===== src/rtl/pma_tx_serializer.sv =====
// Transmit PMA serializer: loads one encoded symbol per word period and shifts it out LSB-first,
// with word-rate handshake, line polarity inversion and electrical-idle control.
module pma_tx_serializer #(
    parameter int unsigned DATA_WIDTH = 10
) (
    input  logic                  CLK_5G,
    input  logic                  Rst_n,
    input  logic [DATA_WIDTH-1:0] Data_in,
    input  logic                  Data_valid,
    input  logic                  TxPolarity,
    input  logic                  TxElecIdle,
    output logic                  Data_ready,
    output logic                  Ser_out,
    output logic                  Word_clk,
    output logic                  Underrun,
    output logic                  Idle_active
);

    localparam int unsigned CNT_W = (DATA_WIDTH > 1) ? $clog2(DATA_WIDTH) : 1;
    localparam logic [CNT_W-1:0] CNT_LAST    = CNT_W'(DATA_WIDTH - 1);
    localparam logic [CNT_W-1:0] CNT_HALF_M1 = CNT_W'(DATA_WIDTH / 2 - 1);

    typedef enum logic {
        S_IDLE   = 1'b0,
        S_ACTIVE = 1'b1
    } state_t;

    state_t                r_state;
    logic [CNT_W-1:0]      r_bit_cnt;
    logic [DATA_WIDTH-1:0] r_shift;
    logic                  r_ser_out;
    logic                  r_word_clk;
    logic                  r_underrun;
    logic                  r_idle_active;

    logic                  w_load;
    logic [DATA_WIDTH-1:0] w_pol_mask;
    logic [DATA_WIDTH-1:0] w_next_word;

    assign w_load     = (r_bit_cnt == CNT_LAST);
    assign w_pol_mask = {DATA_WIDTH{TxPolarity}};
    assign Data_ready = w_load && !TxElecIdle;

    // Word latched at a load edge; an ACTIVE underrun sends polarity-adjusted zeros, IDLE sends raw zeros.
    always_comb begin
        w_next_word = '0;
        if (!TxElecIdle) begin
            if (Data_valid) begin
                w_next_word = Data_in ^ w_pol_mask;
            end else if (r_state == S_ACTIVE) begin
                w_next_word = w_pol_mask;
            end
        end
    end

    always_ff @(posedge CLK_5G or negedge Rst_n) begin
        if (!Rst_n) begin
            r_state       <= S_IDLE;
            r_bit_cnt     <= '0;
            r_shift       <= '0;
            r_ser_out     <= 1'b0;
            r_word_clk    <= 1'b0;
            r_underrun    <= 1'b0;
            r_idle_active <= 1'b1;
        end else begin
            r_underrun <= 1'b0;
            if (w_load) begin
                r_bit_cnt  <= '0;
                r_word_clk <= 1'b1;
                r_ser_out  <= w_next_word[0];
                r_shift    <= w_next_word >> 1;
                case (r_state)
                    S_IDLE: begin
                        if (!TxElecIdle && Data_valid) begin
                            r_state       <= S_ACTIVE;
                            r_idle_active <= 1'b0;
                        end
                    end
                    S_ACTIVE: begin
                        if (TxElecIdle) begin
                            r_state       <= S_IDLE;
                            r_idle_active <= 1'b1;
                        end else if (!Data_valid) begin
                            r_underrun <= 1'b1;
                        end
                    end
                    default: begin
                        r_state       <= S_IDLE;
                        r_idle_active <= 1'b1;
                    end
                endcase
            end else begin
                r_bit_cnt <= r_bit_cnt + CNT_W'(1);
                r_ser_out <= r_shift[0];
                r_shift   <= r_shift >> 1;
                // Falls on the edge where the count becomes DATA_WIDTH/2, giving a 50% duty cycle.
                if (r_bit_cnt == CNT_HALF_M1) begin
                    r_word_clk <= 1'b0;
                end
            end
        end
    end

    assign Ser_out     = r_ser_out;
    assign Word_clk    = r_word_clk;
    assign Underrun    = r_underrun;
    assign Idle_active = r_idle_active;

endmodule


===== config.mk =====
export PLATFORM = ihp-sg13g2
export DESIGN_NAME = pma_tx_serializer
export DESIGN_NICKNAME = d
export VERILOG_FILES = /design/src/rtl/pma_tx_serializer.sv
export SDC_FILE = /design/constraint.sdc
export NUM_CORES = 1
export LEC_CHECK = 0
export BUFFER_PORTS_ARGS = -buffer_cell sg13g2_buf_2
export CORE_AREA = 20 20 83 86
export DETAILED_ROUTE_END_ITERATION = 16
export DIE_AREA = 0 0 103 106
export HOLD_SLACK_MARGIN = 0.1
export PLACE_DENSITY_LB_ADDON = 0.2
export SYNTH_ARGS = -nofsm -noshare
export SYNTH_HDL_FRONTEND = slang
export SYNTH_SLANG_ARGS = --single-unit
export TNS_END_PERCENT = 30

===== constraint.sdc =====
create_clock -name CLK_5G -period 1.93 [get_ports CLK_5G]
set_input_delay 0 -clock CLK_5G [delete_from_list [all_inputs] [get_ports CLK_5G]]
set_output_delay 0 -clock CLK_5G [all_outputs]
set_load 0.02 [all_outputs]

==> run_results.csv, run 1 <==
group,metric,value,unit
floorplan,fp.dieH,106,µm
synthesis,synth_commonest_cells,"o21ai_1, dfrbpq_1, nand2_1",
placed_design,pre_cts_ws,0.739,ns
route,route.vias.total,774,
sta,timing.hold.ws,0.115,ns
floorplan,initial_utilization,44.5,%
route,dr.pass1.iters,4,
critical_path,cp.arrival,1.42,ns
critical_path,r2r_cells,5,
pwr,clockPowerShare,18.8,%
clocking,clockRootBuffer,"buf_2",
sta,max_freq,0.740,GHz
min_path,worstHoldStart,"Data_in[1]",
sta,hold_viol,0,
grt,grt_max_degree,9,
clocking,path_clk_slew,0.06,ns
clocking,clock_path_buffers,2,
critical_path,crit_required,2.00,ns
route,viasPerCell,5.65,
cells_and_area,drive_gt1_share,17.5,%
route,top_layer_used,"Metal4",
floorplan,dieArea,10900,µm²
floorplan,taps,0,
grt,grt_pass1_vias,825,
placed_design,portBuffers,19,
synthesis,yosysTopAreaCell,"dfrbpq_1",
clocking,postCtsSetupBuffers,0,
min_path,whs_endpoint,"r_shift[0]",
cells_and_area,area_growth_syn_to_layout,25.1,%
grt,gr-total-overflow,0,
sta,worstMarginPinSlew,0.250,ns
floorplan,core-area,3770,µm²
sta,fin_crit,1.35,ns
synthesis,yosysSeqAreaShare,52.5,%
sta,relSlewSlack,90.0,%
route,wl_metal2,1500,µm
route,routedWlPerCell,20.9,µm
synthesis,synth_compound_area_share,15.1,%
synthesis,syn_nets,113,
synthesis,synthMuxAreaShare,9.72,%
min_path,hp-class,"in -> reg",
synthesis,avgSynthCellArea,17.1,µm²
cells_and_area,nFillCells,212,
critical_path,path_max_fanout,5,
clocking,cts_sinks,18,
cells_and_area,diodes,0,
pwr,p_int,597,µW
sta,setup_tns,0,ns
synthesis,ys.flop_type,"dfrbpq_1",
sta,slew_violations,0,
floorplan,io_pins,20,
synthesis,syn_area,1680,µm²
critical_path,cp-end-kind,"flip-flop",
route,antenna_left,0,
floorplan,die_w,103,µm
synthesis,synth_xor_area_share,1.73,%
sta,rsz0062_at_grt,"false",
route,routed_wirelength,2870,µm
sta,fin_skew,0.00825,ns
cells_and_area,fin_nets,152,
synthesis,synth_top_area_share,52.5,%
placed_design,dp_hpwl,2210,µm
pwr,power_leakage,118,nW
synthesis,yosys.area_share.simple,14.9,%
sta,drv_fanout,0,
clocking,cts_made_buffers,5,
grt,grt_first_pass_wirelength,4720,µm
cells_and_area,post-route-util,55.7,%
outcome,status,"complete, no violations",
synthesis,ys_warn_count,1,
route,drt_iter0_markers,38,
clocking,cts_tree,"done",
pwr,powerDensity,335,nW/µm²
grt,grt_use_total,3.97,%
synthesis,synth_comb_area_leader,"compound AO/OA/AOI/OAI gates",
critical_path,r2r_slack,0.58,ns
synthesis,synth_cells,98,
clocking,clock_latency,0.18,ns
synthesis,ys_ff_latch,18,
critical_path,reg2reg_from,"r_state",
sta,finalSetupViolations,0,
pwr,comb_power_share,9.9,%
critical_path,r2r_end,"r_shift[8]",
sta,period_share,70.0,%
synthesis,yosys-top-cells-area,"dfrbpq_1, o21ai_1, mux2_1",
pwr,swShare,15.2,%
synthesis,synth.distinct_cells,21,
placed_design,gp_congestion,0.505,
pwr,pwr-share-seq,71.3,%
pwr,p_switching,107,µW
pwr,ir_drop,1.77,mV
synthesis,synth.most_common_cell,"o21ai_1",
critical_path,startpoint_type,"flip-flop",
sta,worst_slack,0.579,ns
route,routed-wl-metal4,40,µm
route,wl_metal3,1330,µm
grt,antenna_found_initial,0,
pwr,power,704,µW
critical_path,critPathKind,"reg -> reg",
floorplan,rows,16,
min_path,hold_depth,4,
route,drc,0,
clocking,htree_levels,2,
flow_run,maxCapViolCount,0,
-- area by class of cell --
cell class	instances	area, µm²	share of cell area [%]
Multi-Input combinational cell	66	697	33.2
Timing Repair Buffer	40	434	20.6
Inverter	6	32.7	1.55
Clock inverter	2	10.9	0.518
Clock buffer	5	45.4	2.16
Sequential cell	18	882	42.0
-- logic make-up after synthesis --
kind of cell,Yosys count
DFF,18
muxes,9
buffers and inverters,14
AOI/OAI and AO/OA,27
xor gates and xnor gates,2
and+or+nand+nor,28
-- power groups by stage --
stage	logic, mW	registers (mW)	clock network, mW
2_1_floorplan	0.0314	0.510	0
3_3_place_gp	0.0538	0.510	0
3_5_place_dp	0.0541	0.510	0
4_1_cts	0.0683	0.502	0.138
5_1_grt	0.0753	0.501	0.153
6_report	0.0695	0.502	0.132
-- sequential cells by signal (all words and copies together), names as in the netlist --
signal,cells
r_shift,9
r_bit_cnt,4
Idle_active,1
Ser_out,1
Underrun,1
Word_clk,1
r_state,1
-- worst max-delay path by stage --
stage                     cells past startpoint    startpoint  slack (ns)    endpoint
final                                         5       r_state        0.58  r_shift[8]
after floorplan                               5  r_bit_cnt[0]        1.07     Ser_out
after detailed placement                      4  r_bit_cnt[0]        0.74  r_shift[6]
after global routing                          4  r_bit_cnt[0]        0.48  r_shift[8]
after CTS                                     4  r_bit_cnt[0]        0.59  r_shift[8]
after global placement                        4  r_bit_cnt[0]        0.80     Ser_out
-- cells in the final DEF (no fill, tap or decap) --
cell,n
o21ai_1,22
or4_1,1
a21oi_1,2
mux2_1,9
nand3_1,2
a21o_1,2
nand2b_1,3
buf_2,24
buf_1,9
dlygate4sd3_1,12
nand2_1,11
a22oi_1,1
nor3_1,2
xnor2_1,2
nor2b_1,1
inv_1,8
nand3b_1,3
nor2_1,2
or3_1,1
or2_1,2
dfrbpq_1,18
-- worst max-delay path, cell delays in order, from the launching register on --
cell and delay, ns:
dfrbpq_1 0.23, or2_1 0.10, nand3_1 0.08, dlygate4sd3_1 0.40
a21oi_1 0.06, dlygate4sd3_1 0.37
-- what timing repair did --
item	4_1_cts	5_1_grt
resized for setup	0	0
hold buffers	11	1
endpoints found under the hold margin	12	1
-- stage by stage --
step                      area [µm²]  std cells
after floorplan                 1680         98
after global placement          1850        118
after detailed placement        1850        118
after CTS                       2080        136
after global routing            2100        137
final                           2100        137
-- per-layer routing --
layer,vias up,global-route usage [%]
Metal3,6,6.55
Metal2,346,9.79
Metal4,0,0
Metal1,422,-
Metal5,-,0
Note: power is estimated with default switching activity, not from simulation.
==> run 2, diff against run 1 <==
- clock period: 1.93 -> 1.1 ns (I/O delays scaled with it)
==> run 2 against run 1 <==
Non-clock buffer count up 5. Register-to-register slack lost 0.48 ns. Sequential share of layout area decreased by 0.65 points.
==> run_results.csv, run 2 (same netlist as run 1, synthesis figures left out) <==
group,metric,value,unit
sta,fin_skew,0.00721,ns
critical_path,crit_required,1.10,ns
route,viasPerCell,5.77,
pwr,ir_drop,1.98,mV
clocking,clock_latency,0.19,ns
route,route.vias.total,819,
placed_design,place_inst,120,
min_path,worstHoldStart,"Data_in[3]",
route,antenna_left,0,
placed_design,gp_congestion,0.508,
floorplan,die_w,103,µm
critical_path,critPathKind,"reg -> out",
route,routed_wirelength,3270,µm
cells_and_area,layout_common_cells,"buf_2, o21ai_1, dfrbpq_1",
route,drt_iter0_markers,36,
min_path,whs_endpoint,"r_shift[2]",
min_path,hold_depth,4,
floorplan,rows,16,
critical_path,r2r_cells,5,
grt,grt_use_total,4.46,%
critical_path,cp-end-kind,"primary output",
cells_and_area,top_register,"r_shift",
flow_run,maxCapViolCount,0,
critical_path,critPathMostFrequentCell,"buf_2",
grt,grt_max_degree,9,
sta,hold_viol,0,
min_path,hp-class,"in -> reg",
pwr,powerDensity,582,nW/µm²
outcome,status,"complete, no violations",
route,drc,0,
placed_design,portBuffers,19,
grt,grt_first_pass_wirelength,5080,µm
placed_design,placed_cell_area,1860,µm²
cells_and_area,nFillCells,216,
route,wl_metal3,1430,µm
sta,fin_crit,1.02,ns
placed_design,dp_hpwl,2390,µm
cells_and_area,largest_register_ffs,9,
cells_and_area,reg_top3,"r_shift x9, r_bit_cnt x4",
cells_and_area,fin_nets,157,
floorplan,initial_utilization,44.5,%
sta,period_share,92.3,%
critical_path,r2r_end,"r_shift[6]",
cells_and_area,drive_gt1_share,19.0,%
clocking,htree_levels,2,
critical_path,r2r_slack,0.10,ns
critical_path,path_max_fanout,7,
cells_and_area,multi_input_area,697,µm²
critical_path,cp_num_buf_inv,3,
critical_path,slowest_delay,0.22,ns
route,dr.pass1.iters,4,
sta,finalSetupViolations,0,
cells_and_area,diodes,0,
clocking,cts_tree,"done",
sta,slew_violations,0,
floorplan,core-area,3770,µm²
sta,drv_fanout,0,
sta,worst_slack,0.0842,ns
cells_and_area,seqCellArea,885,µm²
critical_path,cp.arrival,1.02,ns
route,routedWlPerCell,23.0,µm
grt,antenna_found_initial,0,
critical_path,cp_top_family,"simple AND/OR/NAND/NOR gates",
floorplan,dieArea,10900,µm²
clocking,cts_sinks,18,
sta,max_freq,0.984,GHz
cells_and_area,design_area,2140,µm²
cells_and_area,final_cells,142,
grt,grt_pass1_vias,833,
clocking,clock_path_buffers,2,
grt,gr-total-overflow,0,
sta,worstMarginPinSlew,0.225,ns
placed_design,pre_cts_ws,0.0920,ns
critical_path,path_cells,"nand3b_1 > or3_1 > buf_2 > inv_1 > buf_2",
floorplan,taps,0,
sta,relSlewSlack,91.0,%
cells_and_area,area_growth_syn_to_layout,27.5,%
route,routed-wl-metal4,99,µm
cells_and_area,layout_commonest_cell,"buf_2",
floorplan,io_pins,20,
route,top_layer_used,"Metal4",
critical_path,startpoint_type,"flip-flop",
sta,timing.hold.ws,0.126,ns
critical_path,reg2reg_from,"r_bit_cnt[1]",
clocking,clockRootBuffer,"buf_2",
floorplan,fp.dieH,106,µm
critical_path,crit_slowest_cell,"dfrbpq_2",
route,wl_metal2,1740,µm
clocking,path_clk_slew,0.05,ns
clocking,cts_made_buffers,5,
pwr,power_leakage,114,nW
[run 2: cell type report]
cell class / count / share of cell area (%)
timing repair buffer: 45 / 22.0
sequential: 18 / 41.3
clock buffer: 5 / 2.12
clock inverter: 2 / 0.508
multi-input combinational: 66 / 32.5
inverter: 6 / 1.52
[run 2: power by group]
group / switching, mW / internal [mW]
Clock: 0.139 / 0.0956
Sequential: 0.00231 / 0.881
Combinational: 0.0536 / 0.0743
Total: 0.195 / 1.05
[run 2: worst max path at each step]
stage | from | endpoint | depth (start not counted)
after CTS | r_bit_cnt[0] | Data_ready | 5
after floorplan | r_bit_cnt[0] | Ser_out | 5
after global routing | r_bit_cnt[3] | Data_ready | 5
after detailed placement | r_bit_cnt[0] | r_shift[6] | 5
final | r_bit_cnt[1] | Data_ready | 5
after global placement | r_bit_cnt[0] | r_shift[2] | 5
[run 2: timing repair]
item / CTS / global route
endpoints found under the hold margin: 13 / 0
gates resized for setup: 0 / 3
setup buffers: 0 / 3
endpoints found under the setup margin: 0 / 4
hold buffers: 12 / 0
[run 2: metrics by stage]
step	utilization [%]	setup TNS, ns	power (mW)
after global placement	49.4	0	0.989
after CTS	56.1	0	1.25
after detailed placement	49.4	0	0.992
after global routing	56.8	-0.00148	1.29
after floorplan	-	0	0.950
final	56.8	0	1.25
[run 2: tightest hold or removal path, stage by stage]
cell	delay, ns
buf_2	0.06
nand2_1	0.04
mux2_1	0.11
o21ai_1	0.06
[run 2: per-layer routing]
layer	vias up	track usage [%]
Metal1	431	-
Metal2	366	11.4
Metal3	22	7.04
Metal4	0	0
Metal5	-	0
==> run 3, diff against run 2 <==
--- a/config.mk
+++ b/config.mk
@@ -7,2 +7,3 @@
 export LEC_CHECK = 0
+export ABC_AREA = 1
 export BUFFER_PORTS_ARGS = -buffer_cell sg13g2_buf_2
--- a/constraint.sdc
+++ b/constraint.sdc
@@ -3,2 +3,2 @@
 set_output_delay 0 -clock CLK_5G [all_outputs]
-set_load 0.02 [all_outputs]
+set_load 0.005 [all_outputs]
==> run 3 against run 2 <==
Non-clock buffer count fell by 13. Combinational power fell by 9%. Synthesized cell count rose by 33%. Fmax rose by 7.0%. Final area fell by 3.2%. Sequential cell count did not move. Final cell count rose by 15%. Core utilization fell by 1.8 points. Sequential share of layout area rose by 1.2 points. Hold slack got worse by 0.021 ns. Clock skew barely moved. Critical path type is now reg -> reg. Largest power group unchanged. Highest routed layer unchanged.
==> run_results.csv, run 3 <==
group,metric,value,unit
outcome,status,"complete, no violations",
sta,fin_crit,0.949,ns
sta,slew_violations,0,
floorplan,io_pins,20,
route,routed_wirelength,3020,µm
sta,hold_viol,0,
synthesis,synth.most_common_cell,"nand2_1",
clocking,cts_sinks,18,
sta,worst_slack,0.151,ns
placed_design,portBuffers,19,
placed_design,placed_cell_area,1950,µm²
synthesis,synth_top_area_share,49.1,%
clocking,clock_latency,0.19,ns
clocking,postCtsSetupBuffers,0,
sta,setup_tns,0,ns
synthesis,ys_warn_count,1,
critical_path,r2r_end,"r_shift[0]",
route,routedWlPerCell,18.5,µm
floorplan,fp.dieH,106,µm
grt,gr-total-overflow,0,
cells_and_area,top_register,"r_shift",
critical_path,reg2reg_from,"r_bit_cnt[0]",
route,drt_iter0_markers,33,
min_path,hold_depth,3,
critical_path,r2r_slack,0.15,ns
clocking,clock_path_buffers,2,
placed_design,place_inst,152,
cells_and_area,diodes,0,
cells_and_area,largest_register_ffs,9,
synthesis,synth_cells,130,
synthesis,ys_ff_latch,18,
route,antenna_left,0,
floorplan,core-area,3770,µm²
route,viasPerCell,4.94,
route,dr.pass1.iters,4,
critical_path,crit_slowest_cell,"dfrbpq_1",
min_path,whs_endpoint,"r_shift[8]",
clocking,cts_made_buffers,5,
sta,worstMarginPinSlew,0.222,ns
route,drc,0,
grt,grt_max_degree,9,
floorplan,dieArea,10900,µm²
cells_and_area,area_growth_syn_to_layout,15.5,%
clocking,htree_levels,2,
cells_and_area,reg_top3,"r_shift x9, r_bit_cnt x4",
sta,rsz0062_at_grt,"false",
clocking,clockRootBuffer,"buf_2",
sta,finalSetupViolations,0,
route,wl_metal2,1760,µm
synthesis,yosysSeqAreaShare,49.1,%
cells_and_area,layout_common_cells,"nand2_1, buf_2, dfrbpq_1",
synthesis,yosys-top-cells-area,"dfrbpq_1, nand2_1, nor2_1",
grt,grt_first_pass_wirelength,5240,µm
pwr,power,1.25,mW
critical_path,slowest_delay,0.23,ns
floorplan,initial_utilization,47.6,%
cells_and_area,post-route-util,55.0,%
critical_path,cp-end-kind,"flip-flop",
synthesis,synth.distinct_cells,19,
critical_path,crit_required,1.17,ns
route,route.vias.total,805,
critical_path,path_max_fanout,8,
synthesis,syn_area,1800,µm²
placed_design,pre_cts_ws,0.186,ns
min_path,worstHoldStart,"TxPolarity",
critical_path,r2r_cells,7,
synthesis,avgSynthCellArea,13.8,µm²
cells_and_area,drive_gt1_share,19.0,%
synthesis,ys.flop_type,"dfrbpq_1",
flow_run,maxCapViolCount,0,
critical_path,cp.arrival,1.02,ns
sta,period_share,86.3,%
route,wl_metal3,1250,µm
synthesis,syn_nets,145,
grt,grt_use_total,4.40,%
cells_and_area,design_area,2070,µm²
synthesis,synth_commonest_cells,"nand2_1, dfrbpq_1, nor2_1",
cells_and_area,fin_nets,178,
placed_design,dp_hpwl,2430,µm
pwr,ir_drop,6.49,mV
clocking,cts_tree,"done",
cells_and_area,multi_input_area,784,µm²
pwr,power_leakage,115,nW
grt,grt_pass1_vias,879,
floorplan,taps,0,
placed_design,gp_congestion,0.490,
sta,drv_fanout,0,
cells_and_area,final_cells,163,
grt,antenna_found_initial,0,
clocking,ctsResizeCount,0,
cells_and_area,layout_commonest_cell,"nand2_1",
critical_path,path_cells,"nand2_2 > inv_2 > nand2_2 > nor2_2 > buf_1 > nand2_1 > nand2_1",
sta,max_freq,1.05,GHz
critical_path,critPathKind,"reg -> reg",
route,routed-wl-metal4,7,µm
min_path,hp-class,"in -> reg",
sta,timing.hold.ws,0.104,ns
floorplan,die_w,103,µm
pwr,powerDensity,601,nW/µm²
critical_path,startpoint_type,"flip-flop",
synthesis,yosysTopAreaCell,"dfrbpq_1",
floorplan,rows,16,
sta,relSlewSlack,91.1,%
cells_and_area,nFillCells,225,
cells_and_area,seqCellArea,882,µm²
sta,fin_skew,0.00734,ns
clocking,path_clk_slew,0.06,ns
## run 3: power breakdown
group	switching, mW	total [mW]	internal (mW)
Sequential	0.00279	0.890	0.888
Combinational	0.0601	0.116	0.0559
Clock	0.144	0.240	0.0958
Total	0.207	1.25	1.04
## run 3: cells by family after synthesis
logic type / synth area share (%)
flops: 49.1
xor+xnor: 1.62
compound gates: 2.73
buf+inv: 7.27
simple gates: 39.3
## run 3: worst max-delay path by stage
| stage | end | slack (ns) | cells after the start | start |
|---|---|---|---|---|
| after global routing | r_shift[5] | 0.05 | 8 | Data_valid |
| after global placement | r_shift[5] | 0.23 | 7 | r_bit_cnt[0] |
| final | r_shift[0] | 0.15 | 7 | r_bit_cnt[0] |
| after floorplan | Ser_out | 0.40 | 7 | r_bit_cnt[0] |
| after detailed placement | r_shift[6] | 0.19 | 7 | r_bit_cnt[0] |
| after CTS | r_shift[0] | 0.16 | 7 | r_bit_cnt[0] |
## run 3: critical path, delay by kind of cell, from the launching register on
kind                   cells  cell delay [ns]
DFF                        1             0.23
buffers and inverters      2             0.21
and+or+nand+nor            5             0.39
## run 3: cell type report
type | count | area share [%]
flip-flops and latches | 18 | 42.5
repair buffers | 32 | 14.7
clock inverters | 2 | 0.525
multi-input cells | 98 | 37.8
clock buffers | 5 | 2.19
inverters | 8 | 2.27
## run 3: per-layer routing
metal | vias up | GRT usage, % | part of all wire (%)
Metal5 | - | 0 | 0
Metal3 | 4 | 6.42 | 42
Metal1 | 471 | - | -
Metal2 | 330 | 12.0 | 58
Metal4 | 0 | 0 | 0.23
## run 3: repair_timing
| action | 4_1_cts | 5_1_grt |
|---|---|---|
| hold endpoints to repair | 8 | 0 |
| hold buffers | 4 | 0 |
| endpoints found under the setup margin | 0 | 0 |
